[src/rtl/score_pkg.sv]
// Shared definitions for the multi-channel score renderer.
// Contents:
//   - display bus widths (pixel x/y, RGB)
//   - glyph geometry constants
//   - 3x5 font ROM, per-channel colours and default x positions
//   - BCD helpers: bcd_inc() for counting, dec_to_bcd() for constants
package score_pkg;

  localparam int unsigned X_POS_W     = 10;
  localparam int unsigned Y_POS_W     = 10;
  localparam int unsigned VGA_RGB_W   = 12;

  localparam int unsigned GLYPH_W     = 3;
  localparam int unsigned GLYPH_H     = 5;
  localparam int unsigned PITCH_CELLS = 4;

  // Widest BCD value the helpers handle; counters use the low DIGITS nibbles.
  localparam int unsigned MAX_DIGITS  = 8;

  typedef logic [3:0]              bcd_t;
  typedef logic [MAX_DIGITS*4-1:0] bcd_vec_t;

  // Glyph rows, top row in bits [14:12].
  // Within a row the MSB is the leftmost cell.
  localparam logic [14:0] FONT_3X5 [10] = '{
    15'b111_101_101_101_111,  // 0
    15'b010_110_010_010_111,  // 1
    15'b111_001_111_100_111,  // 2
    15'b111_001_111_001_111,  // 3
    15'b101_101_111_001_001,  // 4
    15'b111_100_111_001_111,  // 5
    15'b111_100_111_101_111,  // 6
    15'b111_001_001_001_001,  // 7
    15'b111_101_111_101_111,  // 8
    15'b111_101_111_001_111   // 9
  };

  localparam logic [VGA_RGB_W-1:0] CH_COLOR    [2] = '{12'h0FF, 12'hFF0};
  localparam logic [X_POS_W-1:0]   SCORE_X_POS [2] = '{10'd64, 10'd448};

  // Add one to the low ndig BCD digits.
  // Carry ripples upward; a carry out of the top digit is dropped, so all-9s wraps to 0.
  function automatic bcd_vec_t bcd_inc(input bcd_vec_t v, input int unsigned ndig);
    bcd_vec_t r;
    logic     carry;
    bcd_t     dig;
    r     = v;
    carry = 1'b1;
    for (int unsigned i = 0; i < MAX_DIGITS; i++) begin
      dig          = v[i*4 +: 4];
      r[i*4 +: 4]  = (i < ndig && carry) ? ((dig == 4'd9) ? 4'd0 : dig + 4'd1) : dig;
      carry        = (i < ndig) && carry && (dig == 4'd9);
    end
    return r;
  endfunction

  // Elaboration-time conversion of a decimal constant to packed BCD.
  function automatic bcd_vec_t dec_to_bcd(input int unsigned v);
    bcd_vec_t    r;
    int unsigned rem;
    rem = v;
    for (int unsigned i = 0; i < MAX_DIGITS; i++) begin
      r[i*4 +: 4] = 4'(rem % 10);
      rem         = rem / 10;
    end
    return r;
  endfunction

endpackage

[src/rtl/bcd_counter.sv]
// One channel's BCD score register.
// Ports:
//   clk_i, rst_ni  clock, synchronous active-low reset
//   inc_i          add one point (caller already gates frozen channels)
//   clr_i          zero the score; wins over inc_i
//   value_o        registered packed BCD score, MS digit in the MSBs
//   eq_win_o       current score equals WIN_SCORE
module bcd_counter
  import score_pkg::*;
#(
  parameter int unsigned DIGITS    = 2,
  parameter int unsigned WIN_SCORE = 11
) (
  input  logic                  clk_i,
  input  logic                  rst_ni,
  input  logic                  inc_i,
  input  logic                  clr_i,
  output logic [DIGITS*4-1:0]   value_o,
  output logic                  eq_win_o
);

  localparam bcd_vec_t             WIN_FULL = dec_to_bcd(WIN_SCORE);
  localparam logic [DIGITS*4-1:0]  WIN_BCD  = WIN_FULL[DIGITS*4-1:0];

  logic [DIGITS*4-1:0] value_q, value_d;
  bcd_vec_t            inc_full_s;
  logic                unused_inc_s;

  // Next score: clear, increment or hold.
  always_comb begin
    inc_full_s = bcd_inc(bcd_vec_t'(value_q), DIGITS);
    if (clr_i) begin
      value_d = '0;
    end else if (inc_i) begin
      value_d = inc_full_s[DIGITS*4-1:0];
    end else begin
      value_d = value_q;
    end
  end

  assign unused_inc_s = ^inc_full_s;

  // Score register.
  always_ff @(posedge clk_i) begin
    if (!rst_ni) begin
      value_q <= '0;
    end else begin
      value_q <= value_d;
    end
  end

  assign value_o  = value_q;
  assign eq_win_o = (value_q == WIN_BCD);

endmodule

[src/rtl/score_display_mc.sv]
// Multi-channel score keeper and glyph renderer for the VGA pixel pipeline.
// Ports:
//   clk_i, rst_ni   pixel clock, synchronous active-low reset
//   pixel_x_i/y_i   current pixel coordinate
//   frame_tick_i    one pulse per frame; steps the blink counters
//   inc_i           per-channel point pulse
//   clear_i         new match: zero scores, blink counters, win flags
//   on_score_o      pixel is a lit glyph cell (2-cycle latency)
//   vga_rgb_o       channel colour for a lit cell, zero otherwise
//   win_o           sticky per-channel win flag
//   score_bcd_o     packed BCD scores, channel 0 in the LSBs
module score_display_mc
  import score_pkg::*;
#(
  parameter int unsigned           NUM_CH       = 2,
  parameter int unsigned           DIGITS       = 2,
  parameter int unsigned           SCALE_LOG2   = 3,
  parameter int unsigned           WIN_SCORE    = 11,
  parameter int unsigned           BLINK_FRAMES = 60,
  parameter int unsigned           BLINK_BIT    = 3,
  parameter logic [X_POS_W-1:0]    X_POS [NUM_CH] = SCORE_X_POS,
  parameter logic [Y_POS_W-1:0]    Y_POS        = 10'd32,
  parameter logic [VGA_RGB_W-1:0]  COLOR [NUM_CH] = CH_COLOR
) (
  input  logic                        clk_i,
  input  logic                        rst_ni,
  input  logic [X_POS_W-1:0]          pixel_x_i,
  input  logic [Y_POS_W-1:0]          pixel_y_i,
  input  logic                        frame_tick_i,
  input  logic [NUM_CH-1:0]           inc_i,
  input  logic                        clear_i,
  output logic                        on_score_o,
  output logic [VGA_RGB_W-1:0]        vga_rgb_o,
  output logic [NUM_CH-1:0]           win_o,
  output logic [NUM_CH*DIGITS*4-1:0]  score_bcd_o
);

  localparam int unsigned BOX_W  = DIGITS * PITCH_CELLS * (1 << SCALE_LOG2);
  localparam int unsigned BOX_H  = GLYPH_H * (1 << SCALE_LOG2);
  localparam int unsigned CH_W   = (NUM_CH > 1) ? $clog2(NUM_CH) : 1;
  localparam int unsigned DIG_W  = (DIGITS > 1) ? $clog2(DIGITS) : 1;
  localparam int unsigned BC_W_A = $clog2(BLINK_FRAMES + 1);
  localparam int unsigned BC_W   = (BC_W_A > BLINK_BIT + 1) ? BC_W_A : BLINK_BIT + 1;

  localparam logic [BC_W-1:0] BLINK_LOAD = BLINK_FRAMES[BC_W-1:0];
  localparam logic [BC_W-1:0] BLINK_ONE  = {{(BC_W-1){1'b0}}, 1'b1};

  // One extra bit so box limits near the screen edge cannot wrap.
  typedef logic [X_POS_W:0] xw_t;
  typedef logic [Y_POS_W:0] yw_t;

  localparam yw_t Y_LO = yw_t'(Y_POS);
  localparam yw_t Y_HI = Y_LO + yw_t'(BOX_H);

  // Score state.
  logic [DIGITS*4-1:0] value_s  [NUM_CH];
  logic [NUM_CH-1:0]   eq_win_s;
  logic [NUM_CH-1:0]   inc_ok_s;
  logic [NUM_CH-1:0]   win_q, win_d;
  logic [BC_W-1:0]     blink_q  [NUM_CH];
  logic [BC_W-1:0]     blink_d  [NUM_CH];
  logic [NUM_CH-1:0]   hidden_s;

  // Stage-1 per-channel geometry.
  logic [NUM_CH-1:0]   hit_s;
  logic [3:0]          nib_s    [NUM_CH];
  logic [1:0]          col_s    [NUM_CH];
  logic [Y_POS_W-1:0]  dy_s;
  logic [2:0]          row_s;
  logic                y_in_s;
  logic                unused_dy_s;

  // Stage-1 register and its next state.
  logic                s1_hit_q, s1_hit_d;
  logic [CH_W-1:0]     s1_ch_q,  s1_ch_d;
  logic [3:0]          s1_nib_q, s1_nib_d;
  logic [1:0]          s1_col_q, s1_col_d;
  logic [2:0]          s1_row_q, s1_row_d;

  // Stage-2 (output) register and its next state.
  logic                on_q,  on_d;
  logic [VGA_RGB_W-1:0] rgb_q, rgb_d;
  logic [14:0]         glyph_s;
  logic [3:0]          bit_idx_s;

  assign dy_s        = pixel_y_i - Y_POS;
  assign row_s       = dy_s[SCALE_LOG2 +: 3];
  assign y_in_s      = (yw_t'(pixel_y_i) >= Y_LO) && (yw_t'(pixel_y_i) < Y_HI);
  assign unused_dy_s = ^dy_s;

  for (genvar c = 0; c < NUM_CH; c++) begin : g_ch
    localparam xw_t X_LO = xw_t'(X_POS[c]);
    localparam xw_t X_HI = X_LO + xw_t'(BOX_W);

    logic [X_POS_W-1:0] dx_s;
    logic [DIG_W-1:0]   dig_s;
    logic [3:0]         nib_l;
    logic               x_in_s;
    logic               unused_dx_s;

    bcd_counter #(
      .DIGITS    (DIGITS),
      .WIN_SCORE (WIN_SCORE)
    ) u_cnt (
      .clk_i    (clk_i),
      .rst_ni   (rst_ni),
      .inc_i    (inc_ok_s[c]),
      .clr_i    (clear_i),
      .value_o  (value_s[c]),
      .eq_win_o (eq_win_s[c])
    );

    // A channel sitting on WIN_SCORE is frozen even before its win flag lands.
    assign inc_ok_s[c] = inc_i[c] & ~win_q[c] & ~eq_win_s[c];

    assign dx_s        = pixel_x_i - X_POS[c];
    assign dig_s       = dx_s[SCALE_LOG2 + 2 +: DIG_W];
    assign col_s[c]    = dx_s[SCALE_LOG2 +: 2];
    assign x_in_s      = (xw_t'(pixel_x_i) >= X_LO) && (xw_t'(pixel_x_i) < X_HI);
    // Column 3 of every digit pitch is the inter-digit gap.
    assign hit_s[c]    = x_in_s & y_in_s & (col_s[c] != 2'd3);
    assign unused_dx_s = ^dx_s;

    // Digit 0 is leftmost, so it shows the most significant nibble.
    always_comb begin
      nib_l = 4'd0;
      for (int d = 0; d < DIGITS; d++) begin
        nib_l = (dig_s == DIG_W'(d)) ? value_s[c][(DIGITS-1-d)*4 +: 4] : nib_l;
      end
    end

    assign nib_s[c] = nib_l;
    assign score_bcd_o[c*DIGITS*4 +: DIGITS*4] = value_s[c];
  end

  // Win flags, blink counters and blink visibility.
  always_comb begin
    win_d = win_q;
    for (int c = 0; c < NUM_CH; c++) begin
      if (clear_i) begin
        win_d[c]   = 1'b0;
        blink_d[c] = '0;
      end else begin
        win_d[c] = win_q[c] | eq_win_s[c];
        // A fresh point reloads the counter even on a frame tick.
        if (inc_ok_s[c]) begin
          blink_d[c] = BLINK_LOAD;
        end else if (frame_tick_i && (blink_q[c] != '0)) begin
          blink_d[c] = blink_q[c] - BLINK_ONE;
        end else begin
          blink_d[c] = blink_q[c];
        end
      end
      hidden_s[c] = (blink_q[c] != '0) && blink_q[c][BLINK_BIT];
    end
  end

  // Stage 1: pick the hit channel; iterating downward lets the lowest index win.
  always_comb begin
    s1_hit_d = 1'b0;
    s1_ch_d  = '0;
    s1_nib_d = 4'd0;
    s1_col_d = 2'd0;
    s1_row_d = row_s;
    for (int c = NUM_CH - 1; c >= 0; c--) begin
      if (hit_s[c]) begin
        s1_hit_d = 1'b1;
        s1_ch_d  = CH_W'(c);
        s1_nib_d = nib_s[c];
        s1_col_d = col_s[c];
      end else begin
        s1_hit_d = s1_hit_d;
      end
    end
  end

  // Stage 2: font lookup (bit = 14 - (3*row + col), via shift-add), blink mask, colour.
  always_comb begin
    glyph_s   = (s1_nib_q <= 4'd9) ? FONT_3X5[s1_nib_q] : 15'd0;
    bit_idx_s = 4'd14 - ({s1_row_q, 1'b0} + {1'b0, s1_row_q}) - {2'b00, s1_col_q};
    on_d      = s1_hit_q & glyph_s[bit_idx_s] & ~hidden_s[s1_ch_q];
    if (on_d) begin
      rgb_d = COLOR[s1_ch_q];
    end else begin
      rgb_d = '0;
    end
  end

  // State, stage-1 and output registers; reset discards in-flight pixels.
  always_ff @(posedge clk_i) begin
    if (!rst_ni) begin
      win_q <= '0;
      for (int c = 0; c < NUM_CH; c++) begin
        blink_q[c] <= '0;
      end
      s1_hit_q <= 1'b0;
      s1_ch_q  <= '0;
      s1_nib_q <= 4'd0;
      s1_col_q <= 2'd0;
      s1_row_q <= 3'd0;
      on_q     <= 1'b0;
      rgb_q    <= '0;
    end else begin
      win_q    <= win_d;
      blink_q  <= blink_d;
      s1_hit_q <= s1_hit_d;
      s1_ch_q  <= s1_ch_d;
      s1_nib_q <= s1_nib_d;
      s1_col_q <= s1_col_d;
      s1_row_q <= s1_row_d;
      on_q     <= on_d;
      rgb_q    <= rgb_d;
    end
  end

  assign on_score_o = on_q;
  assign vga_rgb_o  = rgb_q;
  assign win_o      = win_q;

endmodule
[config.mk]
export PLATFORM = ihp-sg13g2
export DESIGN_NAME = score_display_mc
export DESIGN_NICKNAME = d
export VERILOG_FILES = /design/src/rtl/score_pkg.sv /design/src/rtl/bcd_counter.sv /design/src/rtl/score_display_mc.sv
export SDC_FILE = /design/constraint.sdc
export NUM_CORES = 1
export LEC_CHECK = 0
export BUFFER_PORTS_ARGS = -buffer_cell sg13g2_buf_4
export CORE_UTILIZATION = 30
export CTS_CLUSTER_SIZE = 8
export DETAILED_ROUTE_END_ITERATION = 12
export SETUP_SLACK_MARGIN = 0.15
export SLEW_MARGIN = 20
export SYNTH_ARGS = -nofsm -noshare
export SYNTH_HDL_FRONTEND = slang
export SYNTH_SLANG_ARGS = --single-unit
[constraint.sdc]
create_clock -name clk_i -period 1.3 [get_ports clk_i]
set_input_delay 0.26 -clock clk_i [delete_from_list [all_inputs] [get_ports clk_i]]
set_output_delay 0.26 -clock clk_i [all_outputs]
set_load 0.02 [all_outputs]
==> parameters.txt, run 1 <==
Parameter                              Value

Yosys
  Gate Count Post-Synth    336
  Seq cells post-synth    45
  Syn Area/Cell    14.6 µm²
  Combined area of all synthesized cells    4910 µm²
  Distinct cell type count of the synthesized netlist    29
  Yosys warnings    1
  Part of the Yosys area used for sequential elements    44.9%

Route
  Via Count    2680
  First DRT Iteration DRCs    126
  Drt pass-1 iters    4
  Post-detailed-route DRC marker count    0
  Wire length per cell after detailed routing    20.2 µm
  Remaining antenna violation count    0
  Total wirelength of the detailed-routed design    10100 µm
  Ratio of routed vias to standard cells    5.37

Critical path
  WS Path Type    flop to flop
  Startpoint Class    flop
  Arrival time at the worst endpoint    1.46 ns
  Worst-path maximum fanout    7
  CP required    1.39 ns
  Endpoint class of the critical path    flop

Place
  Detailed placer's ending HPWL    7740 µm
  Setup slack at placement    -0.0566 ns
  Number of port buffers    50
  Final estimated routing congestion in global placement    0.526

Floorplanning
  Core area    15900 µm²
  Inserted tap cell count    0
  Cell row count    33
  Die X-Extent    163 µm
  Effective utilization at floorplan    30.9%
  Ports    57
  Die H    163 µm
  Total die area    26500 µm²

Layout
  Area growth from synthesis to layout    34.3%
  Fraction of the core area covered by cells at the end of the flow    41.5%
  Net total in the final layout    520
  Count of antenna diodes in the layout    0
  Area taken by multi-input logic gates    2390 µm²
  FF+latch area    2230 µm²
  Layout cell share with drive strength beyond 1    18.8%
  Fill cells    1010

Clock tree
  TritonCTS Buffers    9
  Root buffer cell    sg13g2_buf_4
  Maximum root-to-sink buffer count    2
  Clock Sinks    45
  Total number of H-tree levels    3
  Cts-stage hold buffer count    0
  Clock transition time at the flip-flop clock pins of the worst setup and hold paths    0.04 ns
  Clock latency at the later pin of the worst-skew pair    0.23 ns
  TritonCTS clock tree    built

Global route
  Antenna violations before repair    0
  Largest net degree at the start of global routing    9
  Overall fraction of global-route tracks in use    5.02%
  Vias in the first global route    2456
  Total grt overflow    0
  Wire length of the first global-routing pass    15100 µm

Min path
  Min-Delay Path Class    primary input to flop

STA
  RSZ-0062 raised after global routing    true
  Slack of the critical path    -0.0644 ns
  Hold Fails Final Rpt    0
  Setup TNS    -0.157 ns
  Post-layout minimum cycle time    1.36 ns
  Final Max Tran Viols    0
  Clock skew    0.00427 ns
  Final setup violation count    4
  Tightest Pin Transition    0.260 ns
  F_max    733 MHz
  Final Cycle Share    105%
  Number of max-fanout violations in the final report    0
  Headroom to the max-slew limit    89.6%

Pwr
  Cell leakage power    0.608 µW
  Power density relative to cell area    417 nW/µm²
  VDD IR-drop max    4.43 mV
  Total power consumption of the routed design    2750 µW

Status
  Run status    complete, but fails checks
  Failing checks    setup timing

Run
  Number of max-capacitance violations reported    0
-- timing repair --
| item | CTS | global route |
|---|---|---|
| resized for setup | 4 | 15 |
| setup buffers | 1 | 30 |
| setup endpoints to repair | 6 | 20 |
| pin swaps | 5 | 14 |
-- synthesized netlist by cell type --
cell type / n / share of area [%]
sg13g2_o21ai_1: 32 / 5.9
sg13g2_or4_1: 3 / 0.89
sg13g2_a221oi_1: 6 / 1.8
sg13g2_nor3_1: 20 / 3.7
sg13g2_xor2_1: 2 / 0.59
sg13g2_nand2b_1: 17 / 3.1
sg13g2_mux2_1: 7 / 2.6
sg13g2_or2_2: 1 / 0.22
sg13g2_or2_1: 6 / 1.1
sg13g2_a21oi_2: 1 / 0.30
sg13g2_a21oi_1: 30 / 5.5
sg13g2_xnor2_1: 13 / 3.8
sg13g2_a22oi_1: 8 / 1.8
sg13g2_nand3_1: 6 / 1.1
sg13g2_and2_1: 5 / 0.92
sg13g2_buf_8: 2 / 0.96
sg13g2_buf_1: 15 / 2.2
sg13g2_buf_4: 3 / 0.89
sg13g2_nor2_1: 37 / 5.5
sg13g2_nor4_1: 6 / 1.3
sg13g2_dfrbpq_1: 45 / 45
sg13g2_a21o_1: 1 / 0.26
sg13g2_inv_1: 27 / 3.0
sg13g2_nor2b_1: 15 / 2.8
sg13g2_nand2_1: 19 / 2.8
sg13g2_tiehi: 1 / 0.15
sg13g2_buf_2: 1 / 0.18
sg13g2_nand4_1: 6 / 1.3
sg13g2_or3_1: 1 / 0.26
-- flip-flops by register name (all words and copies together) (netlist names) --
| signal | count |
|---|---|
| blink_q | 12 |
| g_ch.u_cnt.value_o | 16 |
| on_score_o | 1 |
| s1_ch_q | 1 |
| s1_col_q | 2 |
| s1_hit_q | 1 |
| s1_nib_q | 4 |
| s1_row_q | 3 |
| vga_rgb_o | 3 |
| win_o | 2 |
-- per-layer routing --
layer | vias up | track usage (%) | routed length (µm)
Metal3 | 82 | 7.56 | 4090
Metal4 | 0 | 0 | 340
Metal1 | 1451 | - | -
Metal5 | - | 0 | 0
Metal2 | 1147 | 13.1 | 5640
-- final cells by class --
class / instances / area share [%]
Clock inverter: 3 / 0.248
Inverter: 27 / 2.26
Timing Repair Buffer: 124 / 20.0
Clock buffer: 13 / 2.42
Sequential cell: 45 / 33.8
Multi-Input combinational cell: 242 / 36.3
Tie cell: 45 / 4.96
-- stage by stage --
step | hold slack [ns] | instance area, µm² | instances
after global routing | 0.133 | 6590 | 499
after floorplan | 0.264 | 5250 | 380
after detailed placement | 0.300 | 6110 | 452
after CTS | 0.146 | 6310 | 469
after global placement | 0.301 | 6100 | 451
final | 0.160 | 6590 | 499
-- path summary, 6_finish.rpt --
path	depth (start not counted)	slack, ns	endpoint	start
max	9	-0.06	vga_rgb_o[10]	s1_row_q[1]
min	2	0.16	s1_row_q[2]	pixel_y_i[5]
max reg2reg	9	-0.06	vga_rgb_o[10]	s1_row_q[1]
min reg2reg	1	0.30	vga_rgb_o[3]	s1_ch_q
-- logic make-up after synthesis --
family	synth area share, %
AOI/OAI and AO/OA	15.6
xor gates and xnor gates	4.44
buffers and inverters	7.25
DFF	44.9
muxes	2.59
other	0.148
and+or+nand+nor	25.1
-- cell usage in the layout, fill, tap and decap left out, drive strengths merged, types with 7 or more instances in the layout --
cell type	instances
a21oi	31
a22oi	8
buf	137
dfrbpq	45
inv	30
mux2	7
nand2	19
nand2b	17
nor2	37
nor2b	15
nor3	20
o21ai	32
or2	7
tiehi	45
xnor2	13
-- where the power goes --
| group | switching (µW) | internal [µW] |
|---|---|---|
| clock | 305 | 296 |
| combinational | 121 | 111 |
| sequential | 15.2 | 1900 |
| total | 441 | 2310 |
-- critical path, cell delays in order, from the launching register on --
cell	delay, ns
sg13g2_dfrbpq_2	0.20
sg13g2_xor2_1	0.20
sg13g2_buf_8	0.14
sg13g2_xnor2_1	0.09
sg13g2_a21oi_1	0.06
sg13g2_a221oi_1	0.12
sg13g2_mux2_1	0.14
sg13g2_a22oi_1	0.06
sg13g2_buf_2	0.11
sg13g2_nor4_2	0.11
No activity file was read; power rests on OpenSTA's default activity.
==> inputs of run 2 (changes only) <==
- CORE_ASPECT_RATIO: not set -> 1.5
==> run 2 against run 1 <==
  * The run still ends with setup timing unresolved
  * Power rose by 11%
  * Via count barely moved
  * Sequential power barely moved
  * Setup slack improved by 0.041 ns
  * Critical path type unchanged
  * Critical endpoint is now vga_rgb_o[7]
  * Largest power group unchanged
  * Highest routed layer unchanged
==> parameters.txt, run 2 (synthesis gave the netlist of run 1 again) <==
Parameter                              Value

Route
  Remaining antenna violation count    0 (unchanged)
  Drt pass-1 iters    4 (unchanged)
  Total wirelength of the detailed-routed design    9980 µm (-0.89%)
  Wire length on Metal2    6120 µm (+8.6%)
  Via Count    2682 (+0.075%)
  Ratio of routed vias to standard cells    5.37 (about the same)
  Metal4 Wirelength    514 µm (+51%)
  Wire length per cell after detailed routing    20.0 µm (-0.89%)
  Post-detailed-route DRC marker count    0 (unchanged)
  Routed length on Metal3    3350 µm (-18%)
  First DRT Iteration DRCs    169 (+34%)

Floorplanning
  Total die area    26700 µm² (+0.70%)
  Inserted tap cell count    0 (unchanged)
  Die X-Extent    139 µm (-14%)
  Ports    57 (unchanged)
  Cell row count    41 (+24%)
  Core area    16100 µm² (+1.3%)
  Die H    192 µm (+18%)
  Effective utilization at floorplan    30.5% (-0.39 points)

Critical path
  WS Path Type    flop to flop
  Arrival time at the worst endpoint    1.37 ns (-0.09 ns)
  Worst-path maximum fanout    4 (-3)
  CP required    1.35 ns (-0.04 ns)
  Startpoint Class    flop
  Endpoint class of the critical path    flop

Clock tree
  Cts-stage hold buffer count    0 (unchanged)
  Total number of H-tree levels    3 (unchanged)
  Maximum root-to-sink buffer count    2 (unchanged)
  Clock latency at the later pin of the worst-skew pair    0.17 ns (-0.06 ns)
  TritonCTS Buffers    9 (unchanged)
  Clock transition time at the flip-flop clock pins of the worst setup and hold paths    0.03 ns (about the same)
  Clock Sinks    45 (unchanged)
  TritonCTS clock tree    built
  Root buffer cell    sg13g2_buf_8

Layout
  Fill cells    1058 (+4.8%)
  Area growth from synthesis to layout    37.8%
  Most common library cell in the layout ignoring fill and taps    sg13g2_buf_1
  Fraction of the core area covered by cells at the end of the flow    42.1% (+0.55 points)
  Leading cell types in the layout, fill and taps excluded    sg13g2_buf_1 (61), sg13g2_buf_4 (52), sg13g2_tiehi (45)
  Net total in the final layout    521 (+0.19%)
  Max FFs per register    16 (unchanged)
  Count of antenna diodes in the layout    0 (unchanged)
  Layout cell share with drive strength beyond 1    21.4% (+2.6 points)

Run
  Number of max-capacitance violations reported    0 (unchanged)

Global route
  Overall fraction of global-route tracks in use    5.18% (+0.17 points)
  Total grt overflow    0 (unchanged)
  Antenna violations before repair    0 (unchanged)
  Wire length of the first global-routing pass    15700 µm (+3.8%)
  Largest net degree at the start of global routing    9 (unchanged)
  Vias in the first global route    2502 (+1.9%)

STA
  RSZ-0062 raised after global routing    true
  Tightest Pin Transition    0.243 ns (-0.0166 ns)
  F_max    756 MHz (+3.1%)
  Final Cycle Share    102% (-3.2 points)
  Post-layout minimum cycle time    1.32 ns (-0.0412 ns)
  Final setup violation count    4 (unchanged)
  Final Max Tran Viols    0 (unchanged)
  Headroom to the max-slew limit    90.3% (+0.66 points)
  Number of max-fanout violations in the final report    0 (unchanged)
  Slack of the critical path    -0.0232 ns (+0.0412 ns)
  Hold Fails Final Rpt    0 (unchanged)
  Clock skew    0.00470 ns (+0.000430 ns)
  Worst Hold Slack    0.217 ns (+0.0577 ns)

Status
  Failing checks    setup timing
  Run status    complete, but fails checks

Pwr
  Power density relative to cell area    452 nW/µm² (+8.5%)
  VDD IR-drop max    4.30 mV (-2.9%)
  Total power consumption of the routed design    3060 µW (+11%)
  Cell leakage power    0.607 µW (-0.20%)

Min path
  Min-Delay Path Class    primary input to flop

Place
  Detailed placer's ending HPWL    7620 µm (-1.6%)
  Number of port buffers    50 (unchanged)
  Final estimated routing congestion in global placement    0.499 (-5.1%)
[run 2: cell types whose count changed in the layout (fill, tap and decap cells not counted), moves of 3 or more]
cell           delta
sg13g2_buf_4      -8
sg13g2_buf_2      +4
sg13g2_nor3_2     +3
sg13g2_buf_1      -7
sg13g2_nor3_1     -3
sg13g2_buf_8     +11
[run 2: area by class of cell]
type | count | area, µm² | area share, %
Clock inverter | 3 | 16.3 | 0.242
Inverter | 27 | 149 | 2.20
Timing Repair Buffer | 125 | 1370 | 20.3
Tie cell | 45 | 327 | 4.83
Clock buffer | 12 | 234 | 3.46
Multi-Input combinational cell | 242 | 2440 | 36.1
Sequential cell | 45 | 2230 | 32.9
[run 2: per-layer routing]
metal / global-route usage, % / share of wire, % / up-vias
Metal5: 0 / 0 / -
Metal4: 0.105 / 5.2 / 0
Metal3: 6.35 / 34 / 73
Metal2: 15.5 / 61 / 1154
Metal1: - / - / 1455
[run 2: power by group]
group / internal [µW] / switching (µW) / total [µW]
clock network: 541 / 356 / 897
logic: 119 / 123 / 241
registers: 1900 / 15.2 / 1920
[run 2: worst max-delay path: stages, from the launching register on]
cell and delay, ns:
sg13g2_dfrbpq_2 0.21, sg13g2_xnor2_1 0.11, sg13g2_buf_2 0.12, sg13g2_nand2_1 0.06, sg13g2_a221oi_1 0.14, sg13g2_a221oi_1 0.11, sg13g2_or4_1 0.22, sg13g2_a22oi_1 0.08
sg13g2_buf_2 0.11, sg13g2_nor3_1 0.04
[run 2: path summary, 6_finish.rpt]
kind,from,slack [ns],cells after the start,endpoint
worst min register to register,s1_ch_q,0.29,1,vga_rgb_o[3]
worst min-delay path,pixel_y_i[5],0.22,2,s1_row_q[2]
worst max-delay path,s1_row_q[1],-0.02,9,vga_rgb_o[7]
worst max register to register,s1_row_q[1],-0.02,9,vga_rgb_o[7]
[run 2: metrics by stage]
| stage | setup TNS (ns) | instance area [µm²] | setup WS, ns | instances |
|---|---|---|---|---|
| after floorplan | 0 | 5250 | 0.0652 | 380 |
| after global placement | -0.0562 | 6120 | -0.0257 | 451 |
| after detailed placement | -0.0327 | 6120 | -0.0199 | 451 |
| after CTS | 0 | 6460 | 0.00613 | 475 |
| after global routing | -0.489 | 6760 | -0.139 | 499 |
| final | -0.0812 | 6760 | -0.0232 | 499 |
[run 2: repair_timing]
action,CTS,global route
endpoints found under the setup margin,14,23
resized for setup,10,22
pin swaps,10,20
setup buffers,9,24
==> inputs of run 3 (changes only) <==
--- a/config.mk
+++ b/config.mk
@@ -12,2 +12,3 @@
 export DETAILED_ROUTE_END_ITERATION = 12
+export GPL_TIMING_DRIVEN = 0
 export SETUP_SLACK_MARGIN = 0.15
==> constraint.sdc (replaced) <==
create_clock -name clk_i -period 1.3 [get_ports clk_i]
set_input_delay 0.065 -clock clk_i [delete_from_list [all_inputs] [get_ports clk_i]]
set_output_delay 0.065 -clock clk_i [all_outputs]
set_load 0.02 [all_outputs]
==> run 3 against run 2 <==
  * Design area grew 6.8%
  * Power is 1.3% higher
  * Setup slack lost 0.066 ns
  * Die area did not move
  * Critical path type unchanged
  * Global-route usage grew 0.34 points
  * First-iteration DRC count up 15%
  * Register-to-register slack got worse by 0.07 ns
  * Combinational power increased by 12%
  * Critical endpoint is now vga_rgb_o[10]
  * Sequential share of layout area decreased by 1.9 points
  * The flow still finishes with violations (setup timing)
  * Sequential power barely moved
==> parameters.txt, run 3 (synthesis gave the netlist of run 1 again) <==
Parameter                              Value

Critical path
  Flop2flop setup slack    -0.09 ns (-0.07 ns)
  Startpoint Class    flop
  CP required    1.33 ns (-0.02 ns)
  WS Path Type    flop to flop
  CP delay by family, top    compound AO/OA/AOI/OAI gates
  Endpoint class of the critical path    flop
  Slowest cell on the critical path    sg13g2_xor2_1
  Slowest cell delay on critical path    0.22 ns (about the same)
  Worst-path maximum fanout    7 (+3)
  Critical path buffer and inverter count    3 (+1)
  Arrival time at the worst endpoint    1.42 ns (+0.05 ns)
  CP Cell Sequence    buf_8, buf_1, xor2_1, o21ai_1, a221oi_1, or4_1, a22oi_1, buf_2, nor4_2

Layout
  Count of antenna diodes in the layout    0 (unchanged)
  Max FFs per register    16 (unchanged)
  Fill cells    1012 (-4.3%)
  Net total in the final layout    539 (+3.5%)
  Area taken by multi-input logic gates    2490 µm² (+2.0%)
  Layout cell share with drive strength beyond 1    26.3% (+4.8 points)
  Most common library cell in the layout ignoring fill and taps    sg13g2_buf_1
  Area growth from synthesis to layout    47.2%
  Leading cell types in the layout, fill and taps excluded    sg13g2_buf_1 (66), sg13g2_buf_4 (56), sg13g2_tiehi (45)
  FF+latch area    2240 µm² (+0.65%)

STA
  RSZ-0062 raised after global routing    true
  Final setup violation count    5 (+1)
  Headroom to the max-slew limit    88.5% (-1.8 points)
  Final Cycle Share    107% (+5.1 points)
  Post-layout minimum cycle time    1.39 ns (+0.0658 ns)
  Hold Fails Final Rpt    0 (unchanged)
  Slack of the critical path    -0.0890 ns (-0.0658 ns)
  Clock skew    0.00552 ns (+0.000819 ns)
  F_max    720 MHz (-4.7%)
  Worst Hold Slack    0.0247 ns (-0.193 ns)
  Tightest Pin Transition    0.289 ns (+0.0454 ns)
  Number of max-fanout violations in the final report    0 (unchanged)
  Setup TNS    -0.245 ns (-0.163 ns)
  Final Max Tran Viols    0 (unchanged)

Clock tree
  TritonCTS Buffers    9 (unchanged)
  Clock transition time at the flip-flop clock pins of the worst setup and hold paths    0.03 ns (about the same)
  Root buffer cell    sg13g2_buf_8
  TritonCTS clock tree    built
  Maximum root-to-sink buffer count    2 (unchanged)
  Total number of H-tree levels    3 (unchanged)
  Clock Sinks    45 (unchanged)
  Clock latency at the later pin of the worst-skew pair    0.17 ns (about the same)

Floorplanning
  Cell row count    41 (unchanged)
  Die H    192 µm (unchanged)
  Total die area    26700 µm² (unchanged)
  Die X-Extent    139 µm (unchanged)
  Core area    16100 µm² (unchanged)
  Effective utilization at floorplan    30.5% (unchanged)
  Inserted tap cell count    0 (unchanged)
  Ports    57 (unchanged)

Global route
  Wire length of the first global-routing pass    16600 µm (+5.4%)
  Antenna violations before repair    0 (unchanged)
  Overall fraction of global-route tracks in use    5.52% (+0.34 points)
  Vias in the first global route    2624 (+4.9%)
  Total grt overflow    0 (unchanged)
  Largest net degree at the start of global routing    9 (unchanged)

Run
  Number of max-capacitance violations reported    0 (unchanged)

Place
  Number of port buffers    50 (unchanged)
  Detailed placer's ending HPWL    7690 µm (+0.85%)
  Setup slack at placement    -0.240 ns (-0.220 ns)
  Final estimated routing congestion in global placement    0.504 (+0.98%)

Route
  Wire length per cell after detailed routing    21.1 µm (+5.7%)
  Ratio of routed vias to standard cells    5.40 (+0.43%)
  First DRT Iteration DRCs    195 (+15%)
  Drt pass-1 iters    4 (unchanged)
  Post-detailed-route DRC marker count    0 (unchanged)
  Remaining antenna violation count    0 (unchanged)
  Via Count    2796 (+4.3%)
  Total wirelength of the detailed-routed design    10900 µm (+9.7%)

Pwr
  Cell leakage power    0.593 µW (-2.3%)
  VDD IR-drop max    5.95 mV (+38%)
  Power density relative to cell area    429 nW/µm² (-5.2%)

Status
  Failing checks    setup timing
  Run status    complete, but fails checks

Min path
  Min-Delay Path Class    primary input to flop
run 3: path summary, 6_finish.rpt:
check | cells past startpoint | from | end
max | 9 | s1_col_q[0] | vga_rgb_o[10]
min | 2 | pixel_y_i[5] | s1_row_q[2]
max reg2reg | 9 | s1_col_q[0] | vga_rgb_o[10]
min reg2reg | 1 | s1_ch_q | vga_rgb_o[3]
run 3: final cells by class:
| type | count | share of cell area (%) |
|---|---|---|
| Inverter | 27 | 2.06 |
| Buffer | 21 | 3.69 |
| Clock inverter | 3 | 0.226 |
| Tie cell | 45 | 4.52 |
| Clock buffer | 13 | 3.34 |
| Sequential cell | 45 | 31.0 |
| Timing Repair Buffer | 122 | 20.7 |
| Multi-Input combinational cell | 242 | 34.5 |
run 3: what timing repair did:
item	4_1_cts	5_1_grt
setup endpoints to repair	21	25
setup buffers	44	17
hold buffers	0	0
pin swaps	21	30
gates resized for setup	28	51
run 3: per-stage QoR:
step	instance area (µm²)	instances	total power, µW	utilization [%]
6_report	7220	518	3100	44.9
3_3_place_gp	5970	430	2130	37.2
4_1_cts	6740	501	3080	41.9
3_5_place_dp	6050	441	2140	37.7
5_1_grt	7220	518	3210	44.9
2_1_floorplan	5250	380	2070	-
run 3: worst reg2reg max path, stage delays in order (launching register included):
cell and delay (ns):
sg13g2_dfrbpq_1 0.19, sg13g2_buf_8 0.09, sg13g2_buf_1 0.08, sg13g2_xor2_1 0.22, sg13g2_o21ai_1 0.10, sg13g2_a221oi_1 0.17, sg13g2_or4_1 0.12, sg13g2_a22oi_1 0.07
sg13g2_buf_2 0.11, sg13g2_nor4_2 0.11
run 3: power breakdown:
part / switching [µW] / total (µW) / internal, µW
clock: 355 / 905 / 550
combinational: 133 / 271 / 138
sequential: 14.3 / 1920 / 1910
total: 502 / 3100 / 2600
run 3: layer usage:
layer   global-route usage [%]  wire length, µm
Metal5                       0                0
Metal3                    6.66             3760
Metal4                       0              569
Metal2                    16.7             6620
